[config.mk]
export PLATFORM = asap7
export DESIGN_NAME = control_sequencer
export DESIGN_NICKNAME = d
export VERILOG_FILES = /design/src/rtl/control_sequencer.sv
export SDC_FILE = /design/constraint.sdc
export NUM_CORES = 1
export LEC_CHECK = 0
export BUFFER_PORTS_ARGS = -buffer_cell BUFx4_ASAP7_75t_R
export CORE_ASPECT_RATIO = 0.75
export CORE_MARGIN = 1.5
export CORE_UTILIZATION = 44
export CORNER = BC
export CTS_CLUSTER_DIAMETER = 25
export DETAILED_ROUTE_END_ITERATION = 6
export MAX_ROUTING_LAYER = M5
export PLACE_DENSITY = 0.82
export SYNTH_ARGS = -nofsm -noshare
export SYNTH_HDL_FRONTEND = slang
export SYNTH_SLANG_ARGS = --single-unit
export TNS_END_PERCENT = 5
[constraint.sdc]
# times in ps, capacitances in fF
create_clock -name clock -period 200 [get_ports clock]
set_clock_uncertainty 20 [all_clocks]
set_input_delay 40 -clock clock [delete_from_list [all_inputs] [get_ports clock]]
set_output_delay 40 -clock clock [all_outputs]
set_load 1 [all_outputs]
[src/rtl/control_sequencer.sv]
// control_sequencer
//
// Two-state instruction sequencer.
//
// FETCH phase
//   - Requests an instruction word from RAM.
//   - Latches the word into the instruction register when the RAM flags it valid.
//
// EXEC phase
//   - Forwards the control word of the selected decoder straight onto the
//     datapath control outputs.
//   - Steps the execute sub-state until the decoder returns next_state == 0.
//   - A watchdog bounds the number of consecutive EXEC cycles per instruction.
//
// Optional feature (macro CTRL_SEQ_PERF_EN)
//   Adds two free-running performance counters:
//   - retired_cnt : counts instructions that finish normally.
//   - cycle_cnt   : counts every non-reset cycle.
//
// Parameters
//   EXEC_LIMIT  maximum consecutive EXEC cycles per instruction (>= 1)
//
// Ports
//   clock        system clock, all state updates on the rising edge
//   reset        synchronous, active-high
//   instr_in     instruction word from the RAM data bus
//   instr_valid  instr_in is valid this cycle (only looked at in FETCH)
//   cw_in        33-bit control word from the selected decoder
//   status_in    ALU status flags
//   ir_out       latched instruction register, feeds the decoders
//   state_out    execute sub-state, feeds the decoders
//   status_out   registered status flags
//   alu_en .. status_ld  datapath controls
//   fault        high during the EXEC cycle in which the watchdog expires
//   retired_cnt, cycle_cnt  performance counters (CTRL_SEQ_PERF_EN only)
module control_sequencer #(
  parameter int EXEC_LIMIT = 4
) (
  input  logic        clock,
  input  logic        reset,
  input  logic [31:0] instr_in,
  input  logic        instr_valid,
  input  logic [32:0] cw_in,
  input  logic [4:0]  status_in,
  output logic [31:0] ir_out,
  output logic [1:0]  state_out,
  output logic [4:0]  status_out,
  output logic        alu_en,
  output logic        alu_bs,
  output logic [4:0]  alu_fs,
  output logic        rf_b_en,
  output logic [4:0]  rf_sa,
  output logic [4:0]  rf_sb,
  output logic [4:0]  rf_da,
  output logic        rf_w,
  output logic        ram_en,
  output logic        ram_w,
  output logic        pc_en,
  output logic [1:0]  pc_fs,
  output logic        pc_is,
  output logic        status_ld,
  output logic        fault
`ifdef CTRL_SEQ_PERF_EN
  ,
  output logic [31:0] retired_cnt,
  output logic [31:0] cycle_cnt
`endif
);

  // FSM encoding kept as plain constants so older decoders and scripts that
  // peek at the state register keep working.
  localparam logic [0:0] ST_FETCH = 1'b0;
  localparam logic [0:0] ST_EXEC  = 1'b1;

  // Counter only needs to reach EXEC_LIMIT-1.
  localparam int CNT_W = (EXEC_LIMIT > 2) ? $clog2(EXEC_LIMIT) : 1;
  localparam logic [CNT_W-1:0] CNT_LAST = CNT_W'(EXEC_LIMIT - 1);

  // Field layout of the decoder control word, MSB first.
  typedef struct packed {
    logic       alu_en;
    logic       alu_bs;
    logic [4:0] alu_fs;
    logic       rf_b_en;
    logic [4:0] rf_sa;
    logic [4:0] rf_sb;
    logic [4:0] rf_da;
    logic       rf_w;
    logic       ram_en;
    logic       ram_w;
    logic       pc_en;
    logic [1:0] pc_fs;
    logic       pc_is;
    logic       status_ld;
    logic [1:0] next_state;
  } cw_t;

  cw_t             cw;
  logic [0:0]      state;
  logic [1:0]      sub_state;
  logic [CNT_W-1:0] exec_cnt;
  logic            in_exec;
  logic            exec_done;
  logic            watchdog;

  assign cw        = cw_t'(cw_in);
  assign in_exec   = (state == ST_EXEC);

  // Decoder says this instruction is finished.
  assign exec_done = in_exec && (cw.next_state == 2'd0);

  // Watchdog fires on the last allowed EXEC cycle only if the decoder still
  // wants to continue; a normal exit on that same cycle is not a fault.
  assign watchdog  = in_exec && (exec_cnt == CNT_LAST) && (cw.next_state != 2'd0);
  assign fault     = watchdog;

  // Datapath control mux: fixed idle/fetch pattern, or the decoder word.
  always_comb begin
    alu_en    = 1'b0;
    alu_bs    = 1'b0;
    alu_fs    = 5'b11111;
    rf_b_en   = 1'b0;
    rf_sa     = 5'd0;
    rf_sb     = 5'd31;
    rf_da     = 5'd0;
    rf_w      = 1'b0;
    ram_en    = 1'b1;
    ram_w     = 1'b0;
    pc_en     = 1'b0;
    pc_fs     = 2'b00;
    pc_is     = 1'b0;
    status_ld = 1'b0;
    state_out = 2'd0;
    if (in_exec) begin
      alu_en    = cw.alu_en;
      alu_bs    = cw.alu_bs;
      alu_fs    = cw.alu_fs;
      rf_b_en   = cw.rf_b_en;
      rf_sa     = cw.rf_sa;
      rf_sb     = cw.rf_sb;
      rf_da     = cw.rf_da;
      rf_w      = cw.rf_w;
      ram_en    = cw.ram_en;
      ram_w     = cw.ram_w;
      pc_en     = cw.pc_en;
      pc_fs     = cw.pc_fs;
      pc_is     = cw.pc_is;
      status_ld = cw.status_ld;
      state_out = sub_state;
    end
  end

  // State register, instruction register, sub-state and watchdog counter.
  always_ff @(posedge clock) begin
    if (reset) begin
      state     <= ST_FETCH;
      ir_out    <= 32'd0;
      sub_state <= 2'd0;
      exec_cnt  <= '0;
    end else begin
      case (state)
        ST_FETCH: begin
          if (instr_valid) begin
            ir_out    <= instr_in;
            sub_state <= 2'd0;
            exec_cnt  <= '0;
            state     <= ST_EXEC;
          end
        end
        ST_EXEC: begin
          // instr_valid is deliberately ignored here.
          if (exec_done || watchdog) begin
            state     <= ST_FETCH;
            sub_state <= 2'd0;
          end else begin
            sub_state <= cw.next_state;
            exec_cnt  <= exec_cnt + CNT_W'(1);
          end
        end
        default: begin
          state <= ST_FETCH;
        end
      endcase
    end
  end

  // Status flags load only under decoder control in EXEC, including on the
  // watchdog cycle, whose controls still take effect.
  always_ff @(posedge clock) begin
    if (reset) begin
      status_out <= 5'd0;
    end else if (in_exec && cw.status_ld) begin
      status_out <= status_in;
    end
  end

`ifdef CTRL_SEQ_PERF_EN
  // Both counters wrap naturally at 2^32.
  always_ff @(posedge clock) begin
    if (reset) begin
      cycle_cnt   <= 32'd0;
      retired_cnt <= 32'd0;
    end else begin
      cycle_cnt <= cycle_cnt + 32'd1;
      if (exec_done) begin
        retired_cnt <= retired_cnt + 32'd1;
      end
    end
  end
`endif

endmodule
==> reports/metrics.cfg, run 1 <==
[status]
outcome = finished with violations
violations = negative setup slack

[drt]
drcViolationCount = 0
wl_m2_um = 297
m3_length_um = 309
dr_wl_m4_um = 101
dr_total_vias = 2464
drtIter0Drc = 86
postRouteAntennaNets = 0
wl_per_cell_um = 1.920
finalWirelength_um = 820
drt-pass1-iter-count = 3
via_per_inst = 5.770

[worst_hold_path]
hold_class = in -> reg
min_to = ir_out[7]
hold_path.startpoint = instr_in[7]
hold_path_depth = 2

[synth]
yosys_warnings = 1
synth.largest_area_cell = DFFHQNx1
avgSynthCellArea_um2 = 0.1276
yosysTopAreaCellShare_pct = 42.47
synth_nets = 299
synthesis.area_um2 = 28.84
synth_seq_cells = 42
ys_types = 20
synth_cells = 226
synth_flop_cell = DFFHQNx1
synth.area.top_cells = DFFHQNx1, OA211x2, NAND2x1
synth_seq_area_share_pct = 42.47
async_flop_share_pct = 0

[pwr]
power_mw = 0.7587
switching_share_pct = 26.75
p_int_mw = 0.5558
power_density_nw_per_um2 = 16890
p_clk_share_pct = 20.2
p_leak_nw = 31.14
max-vdd-ir-drop_v = 0.004498
switchingPower_mw = 0.2029
comb_power_share_pct = 31.9
seq_power_share_pct = 47.9

[floorplanning]
die_height_um = 10.01
ios = 144
die_w_um = 12.35
coreArea_um2 = 62.69
row_count = 25
initial_utilization_pct = 46.00
die_area_um2 = 123.6

[worst_setup_path]
cp_num_buf_inv = 2
startpoint_type = flip-flop
critical_path.cell_chain = BUFx4f, OR2x2, BUFx4
r2r-start = in_exec
cp-end-kind = output pin
critPathMaxStageDelay_ps = 48
reg2reg_to = ir_out[16]
slowest_stage = DFFHQNx1
reg2reg_slack_ps = 0.8
critPathKind = reg -> out
worstPathRequired_ps = 140
reg2regPathDepth = 6
crit_fanout = 19
crit_arrival_ps = 154
critPathTopFamily = flip-flops

[placed_design]
dp_cells = 411
gp_congestion = 0.5853
post-dp-hpwl_um = 670.8
place_area_um2 = 43.43
place_ws_ps = 16.61
portBuffers = 143

[finish]
fin_area_um2 = 44.94
final_util_pct = 71.67
antenna_cells = 0
fin_cells = 427
fillers = 352
fin_nets = 449
areaGrowthSynthToFinish_pct = 55.82
drive_gt1_share_pct = 63.93

[clocking]
cts.clk_slew.worst_paths_ps = 30
insertion_delay_ps = 39
cts-root-buf = BUFx2
cts_sinks = 42
cts_tree = built
htreeDepth = 2
cts-buffers-inserted = 5
cts_buffer_depth = 2

[timing]
hold_viol_final = 0
fin_crit_ps = 214.3
finalSetupTns_ps = -432.3
fmax_ghz = 4.666
fin_crit_sh_pct = 107.2
slew_headroom_pct = 78.22
setup_ws_ps = -14.33
worstMarginPinSlew_ps = 69.70
setup_viol = 34
finalMaxSlewViolations = 0
rsz0062_at_grt = yes
hold-worst-slack_ps = 1.966

[grt]
grt_max_degree = 40
grt_pass1_vias = 2463
grt_usage_pct = 10.27
grt_pass1_wl_mm = 1.230
grt_overflow = 0

[flow_run]
drv_cap = 0

==> placed cells by master, fill, tap and decap left out, types with 2 or more instances in the layout <==
cell type	count
BUFx3	6
DFFHQNx1	42
INVx3	2
OR2x2	12
AOI21x1	3
NAND2x1	32
OA211x2	37
NOR2x1	5
INVx1	41
BUFx2	9
OR3x1	10
BUFx4	141
AND2x2	20
BUFx4f	3
BUFx6f	7
==> flip-flops by register name, summed over array words and instances, names as in the netlist <==
register	flops
exec_cnt	2
ir_out	32
sub_state	2
in_exec	1
status_out	5
==> repair_timing <==
action | 4_1_cts | 5_1_grt
cloned | 2 | 0
pin swaps | 1 | 1
hold endpoints to repair | 3 | 1
setup buffers | 5 | 0
hold buffers | 1 | 1
setup endpoints to repair | 34 | 61
gates resized for setup | 12 | 2
==> layer usage <==
layer  global-route usage (%)  part of all wire [%]  vias to the layer above
M4                      4.887                    12                       97
M2                      16.19                    36                     1173
M1                          -                     -                     1013
M7                          -                     0                        -
M6                          -                     0                        0
M5                      5.510                    14                        0
M3                      12.86                    38                      181
==> worst register-to-register path, stage by stage, from the launching register on <==
cell and delay (ps):
DFFHQNx1 48, BUFx4f 26, BUFx3 20, NAND2x2 23
BUFx6f 27, NAND2x1 11, OA211x2 25
==> cell usage after synthesis, types with 2 or more instances <==
cell,number
OA211x2,37
DFFHQNx1,42
OR3x1,10
OR2x2,12
INVx1,42
AND2x2,20
BUFx6f,6
NAND2x1,32
AOI21x1,3
BUFx3,2
BUFx12f,4
NOR2x1,5
BUFx2,4
==> kinds of logic (layout without fill, tap and decap cells) <==
group	Yosys count	after routing	share of synthesized area (%)
simple gates	83	83	25.63
flops	42	42	42.47
compound gates	42	42	16.99
buf+inv	59	210	14.91
==> final cells by class <==
class | instances | area, µm² | area share, %
Tap cell | 50 | 1.458 | 3.245
Inverter | 43 | 1.925 | 4.283
Multi-Input combinational cell | 125 | 12.29 | 27.35
Timing Repair Buffer | 159 | 16.43 | 36.57
Sequential cell | 42 | 12.25 | 27.26
Clock buffer | 7 | 0.5103 | 1.136
Clock inverter | 1 | 0.07290 | 0.1622
==> power groups by stage <==
stage          clock, mW  combinational [mW]  sequential (mW)
2_1_floorplan          0               0.124            0.374
3_3_place_gp           0               0.232            0.375
3_5_place_dp           0               0.234            0.375
4_1_cts            0.154               0.243            0.364
5_1_grt            0.164               0.253            0.365
6_report           0.153               0.242            0.364
==> worst max-delay path by stage <==
stage | to | cells past startpoint | startpoint
floorplan | pc_en | 3 | in_exec
global placement | fault | 4 | in_exec
detailed placement | ir_out[5] | 5 | in_exec
CTS | pc_fs[1] | 4 | in_exec
global route | rf_sa[0] | 4 | in_exec
finish | alu_fs[3] | 3 | in_exec
Note: power is estimated with default switching activity, not from simulation.
==> run 2: changes to the inputs <==
HOLD_SLACK_MARGIN = 5.0   (was not set)
==> run 2 against run 1 <==
Net effect:
- the run still ends with negative setup slack unresolved
- highest routed layer unchanged
- largest cell class unchanged
- non-clock buffer count rose by 33
- design area rose by 5.4%
- worst hold slack improved by 5.6 ps
==> reports/metrics.cfg, run 2 (synthesis results as in run 1) <==
[grt]
grt_max_degree = 40
grt_pass1_vias = 2636
grt_usage_pct = 10.72
grt_pass1_wl_mm = 1.296
grt_overflow = 0

[pwr]
power_density_nw_per_um2 = 16400
p_clk_share_pct = 20.0
p_int_mw = 0.5667
comb_power_share_pct = 33.1
p_leak_nw = 32.63
max-vdd-ir-drop_v = 0.004772
switching_share_pct = 27.04
power_mw = 0.7767
seq_power_share_pct = 46.8
switchingPower_mw = 0.2100

[finish]
areaGrowthSynthToFinish_pct = 64.26
fin_nets = 482
drive_gt1_share_pct = 66.83
regMostFlops = ir_out
layout_commonest_cell = BUFx4
largest_reg_flops = 32
fin_area_um2 = 47.37
antenna_cells = 0
biggestRegsByFlops = ir_out (32), status_out (5)
final_cell_mix = BUFx4, BUFx2, DFFHQNx1, INVx1, OA211x2

[status]
violations = negative setup slack
outcome = finished with violations

[timing]
worstMarginPinSlew_ps = 68.23
hold_viol_final = 0
fin_crit_ps = 214.6
finalMaxSlewViolations = 0
rsz0062_at_grt = yes
fin_crit_sh_pct = 107.3
fmax_ghz = 4.660
setup_ws_ps = -14.60
slew_headroom_pct = 78.68
setup_viol = 34

[drt]
topRoutingLayerUsed = M5
wl_m2_um = 300
dr_total_vias = 2634
wl_per_cell_um = 1.861
finalWirelength_um = 856
via_per_inst = 5.726
postRouteAntennaNets = 0
drcViolationCount = 0
drt-pass1-iter-count = 3
m3_length_um = 345
dr_wl_m4_um = 102
drtIter0Drc = 62

[floorplanning]
row_count = 25
ios = 144
coreArea_um2 = 62.69
initial_utilization_pct = 46.00
die_height_um = 10.01
die_w_um = 12.35
die_area_um2 = 123.6

[clocking]
cts_sinks = 42
cts.clk_slew.worst_paths_ps = 28
insertion_delay_ps = 39
cts-root-buf = BUFx2
cts_tree = built
cts-buffers-inserted = 5
cts_buffer_depth = 2
htreeDepth = 2

[worst_hold_path]
hold_class = in -> reg

[worst_setup_path]
crit_fanout = 19
reg2reg_to = ir_out[20]
worstPathRequired_ps = 140
r2r-start = in_exec
reg2regPathDepth = 6
critPathLaunch = in_exec
cp-end-kind = output pin
endpoint = alu_fs[3]
startpoint_type = flip-flop
critPathKind = reg -> out
reg2reg_slack_ps = 1
crit_arrival_ps = 155

[placed_design]
portBuffers = 143
post-dp-hpwl_um = 670.8
gp_congestion = 0.5853
place_area_um2 = 43.43

[flow_run]
drv_cap = 0

[run 2: cell types whose count changed in the layout (fill, tap and decap cells not counted), sizes merged]
cell | previous run | this run
BUF | 166 | 199
[run 2: worst min-delay path by stage]
| stage | start | end | depth (start not counted) |
|---|---|---|---|
| finish | cw_in[0] | sub_state[0] | 4 |
| floorplan | sub_state[0] | sub_state[0] | 2 |
| global route | cw_in[0] | sub_state[0] | 4 |
| CTS | cw_in[0] | sub_state[0] | 4 |
| global placement | sub_state[0] | sub_state[0] | 2 |
| detailed placement | sub_state[0] | sub_state[0] | 2 |
[run 2: timing repair]
item	CTS	global route
resized for setup	12	2
cloned	2	0
setup buffers	5	0
hold endpoints to repair	35	0
pin swaps	1	1
endpoints found under the setup margin	34	61
hold buffers	35	0
[run 2: final cells by class]
cell class,instances,area [µm²]
repair buffers,192,18.81
inverters,43,1.925
flip-flops and latches,42,12.25
multi-input cells,125,12.35
fillers,324,15.32
clock buffers,7,0.5103
clock inverters,1,0.07290
well taps,50,1.458
[run 2: layer usage]
| metal | global-route usage (%) | vias up |
|---|---|---|
| M1 | - | 1079 |
| M2 | 16.59 | 1259 |
| M3 | 14.39 | 197 |
| M4 | 4.628 | 99 |
| M5 | 5.308 | 0 |
| M6 | - | 0 |
| M7 | - | - |
[run 2: metrics by stage]
step | instances | setup TNS [ps] | hold WS (ps) | setup WS (ps) | util, %
CTS | 460 | -400.8 | 7.058 | -13.30 | 75.42
detailed placement | 411 | 0 | 26.45 | 16.61 | 69.28
global route | 460 | -644.4 | 6.631 | -19.73 | 75.56
finish | 460 | -433.7 | 7.551 | -14.60 | 75.56
floorplan | 226 | 0 | 25.02 | 25.56 | -
global placement | 411 | 0 | 26.26 | 18.19 | 69.28
[run 2: worst max-delay path: stages, from the launching register on]
cell	delay [ps]
DFFHQNx1	49
BUFx4f	25
OR2x2	20
BUFx4	18
[run 2: power groups by stage]
| stage | Combinational [mW] | Sequential [mW] | Clock (mW) |
|---|---|---|---|
| after floorplan | 0.124 | 0.374 | 0 |
| after global placement | 0.232 | 0.375 | 0 |
| after detailed placement | 0.234 | 0.375 | 0 |
| after CTS | 0.258 | 0.364 | 0.154 |
| after global routing | 0.269 | 0.365 | 0.164 |
| final | 0.257 | 0.364 | 0.156 |
==> run 3: changes to the inputs <==
CORE_UTILIZATION = 40   (was 44)
PLACE_DENSITY = 0.79   (was 0.82)
clock period = 172 ps   (was 200 ps; I/O delays follow)
==> run 3 against run 2 <==
Net effect:
- the run still ends with negative setup slack unresolved
- critical endpoint is now rf_da[0]
- global-route usage fell by 0.48 points
- utilization shrank 4.0 points
- worst setup slack worse by 20 ps
- total power up 32%
==> reports/metrics.cfg, run 3 (synthesis results as in run 1) <==
[floorplanning]
die_height_um = 10.35
coreArea_um2 = 68.61
row_count = 26
die_w_um = 12.80
initial_utilization_pct = 42.03
ios = 144
die_area_um2 = 132.6

[finish]
layout_commonest_cell = BUFx4
biggestRegsByFlops = ir_out (32), status_out (5)
drive_gt1_share_pct = 67.39
largest_reg_flops = 32
regMostFlops = ir_out
fin_nets = 489
final_cell_mix = BUFx4, BUFx2, DFFHQNx1, INVx1, OA211x2
areaGrowthSynthToFinish_pct = 70.32
antenna_cells = 0

[clocking]
cts-root-buf = BUFx2
cts_sinks = 42
htreeDepth = 2
insertion_delay_ps = 39
cts.clk_slew.worst_paths_ps = 29
cts_buffer_depth = 2
cts-buffers-inserted = 5
cts_tree = built

[timing]
rsz0062_at_grt = yes
fin_crit_ps = 206.4
hold_viol_final = 0
fin_crit_sh_pct = 120.0
hold-worst-slack_ps = 8.599
finalMaxSlewViolations = 0
fmax_ghz = 4.844
worstMarginPinSlew_ps = 34.20
slew_headroom_pct = 89.31
finalSetupTns_ps = -1255
setup_viol = 66
setup_ws_ps = -34.44

[flow_run]
drv_cap = 0

[placed_design]
post-dp-hpwl_um = 667.8
gp_congestion = 0.5833
portBuffers = 143

[drt]
finalWirelength_um = 866
postRouteAntennaNets = 0
dr_total_vias = 2676
wl_per_cell_um = 1.846
drt-pass1-iter-count = 2
via_per_inst = 5.706
drtIter0Drc = 42
drcViolationCount = 0

[pwr]
switchingPower_mw = 0.2473
p_clk_share_pct = 28.6
max-vdd-ir-drop_v = 0.008844
power_density_nw_per_um2 = 20910
seq_power_share_pct = 41.2
switching_share_pct = 24.08
p_int_mw = 0.7796
p_leak_nw = 34.89
comb_power_share_pct = 30.2

[worst_setup_path]
crit_fanout = 5
critPathKind = reg -> out
startpoint_type = flip-flop
critical_path.cell_chain = INVx2, BUFx3, AND2x2, BUFx4
slowest_stage = DFFHQNx1
cp-end-kind = output pin
crit_arrival_ps = 152
critPathMaxStageDelay_ps = 46
worstPathRequired_ps = 118

[worst_hold_path]
hold_class = in -> reg

[grt]
grt_overflow = 0
grt_max_degree = 28
grt_pass1_vias = 2679
grt_usage_pct = 10.24
grt_pass1_wl_mm = 1.350

[status]
outcome = finished with violations
violations = negative setup slack

run 3: worst paths after layout:
kind | from | end | slack (ps) | cells after the start
setup / recovery | in_exec | rf_da[0] | -34 | 4
hold / removal | instr_valid | sub_state[0] | 9 | 4
setup reg to reg | in_exec | ir_out[26] | -8 | 6
hold reg to reg | sub_state[0] | sub_state[0] | 29 | 2
run 3: power groups by stage:
stage | combinational (mW) | sequential [mW] | clock, mW
4_1_cts | 0.312 | 0.423 | 0.296
5_1_grt | 0.325 | 0.425 | 0.304
6_report | 0.310 | 0.423 | 0.294
2_1_floorplan | 0.144 | 0.435 | 0
3_3_place_gp | 0.273 | 0.436 | 0
3_5_place_dp | 0.276 | 0.436 | 0
run 3: stage by stage:
step	worst slack [ps]	cells	util, %	instance area, µm²	power [mW]
after global placement	7.222	417	63.98	43.90	0.7096
after detailed placement	6.776	417	63.98	43.90	0.7119
final	-34.44	469	71.59	49.12	1.027
after global routing	-38.81	469	71.59	49.12	1.054
after floorplan	3.164	226	-	28.84	0.5792
after CTS	-33.26	469	71.57	49.11	1.031
run 3: worst max-delay path: cells and delay by family (launching register included):
| kind | cells | cell delay [ps] |
|---|---|---|
| simple gates | 1 | 15 |
| buf+inv | 3 | 50 |
| flops | 1 | 46 |
run 3: what timing repair did:
action / 4_1_cts / 5_1_grt
resized for setup: 37 / 1
setup endpoints to repair: 34 / 69
pin swaps: 11 / 1
endpoints found under the hold margin: 36 / 0
setup buffers: 2 / 0
hold buffers: 38 / 0
gates cloned: 4 / 0
run 3: area by class of cell:
cell class              count  area [µm²]
repair buffers            199       19.99
fillers                   349       19.49
clock buffers               8       1.152
multi-input cells         125       12.29
flip-flops and latches     42       12.25
well taps                  52       1.516
inverters                  43       1.925
run 3: per-layer routing:
layer	global-route usage, %	part of all wire (%)	vias to the layer above	wire [µm]
M2	15.41	34	1262	292
M6	-	0	0	0
M4	4.539	13	99	114
M1	-	-	1093	-
M7	-	0	-	0
M5	4.934	11	0	94
M3	14.13	42	222	365
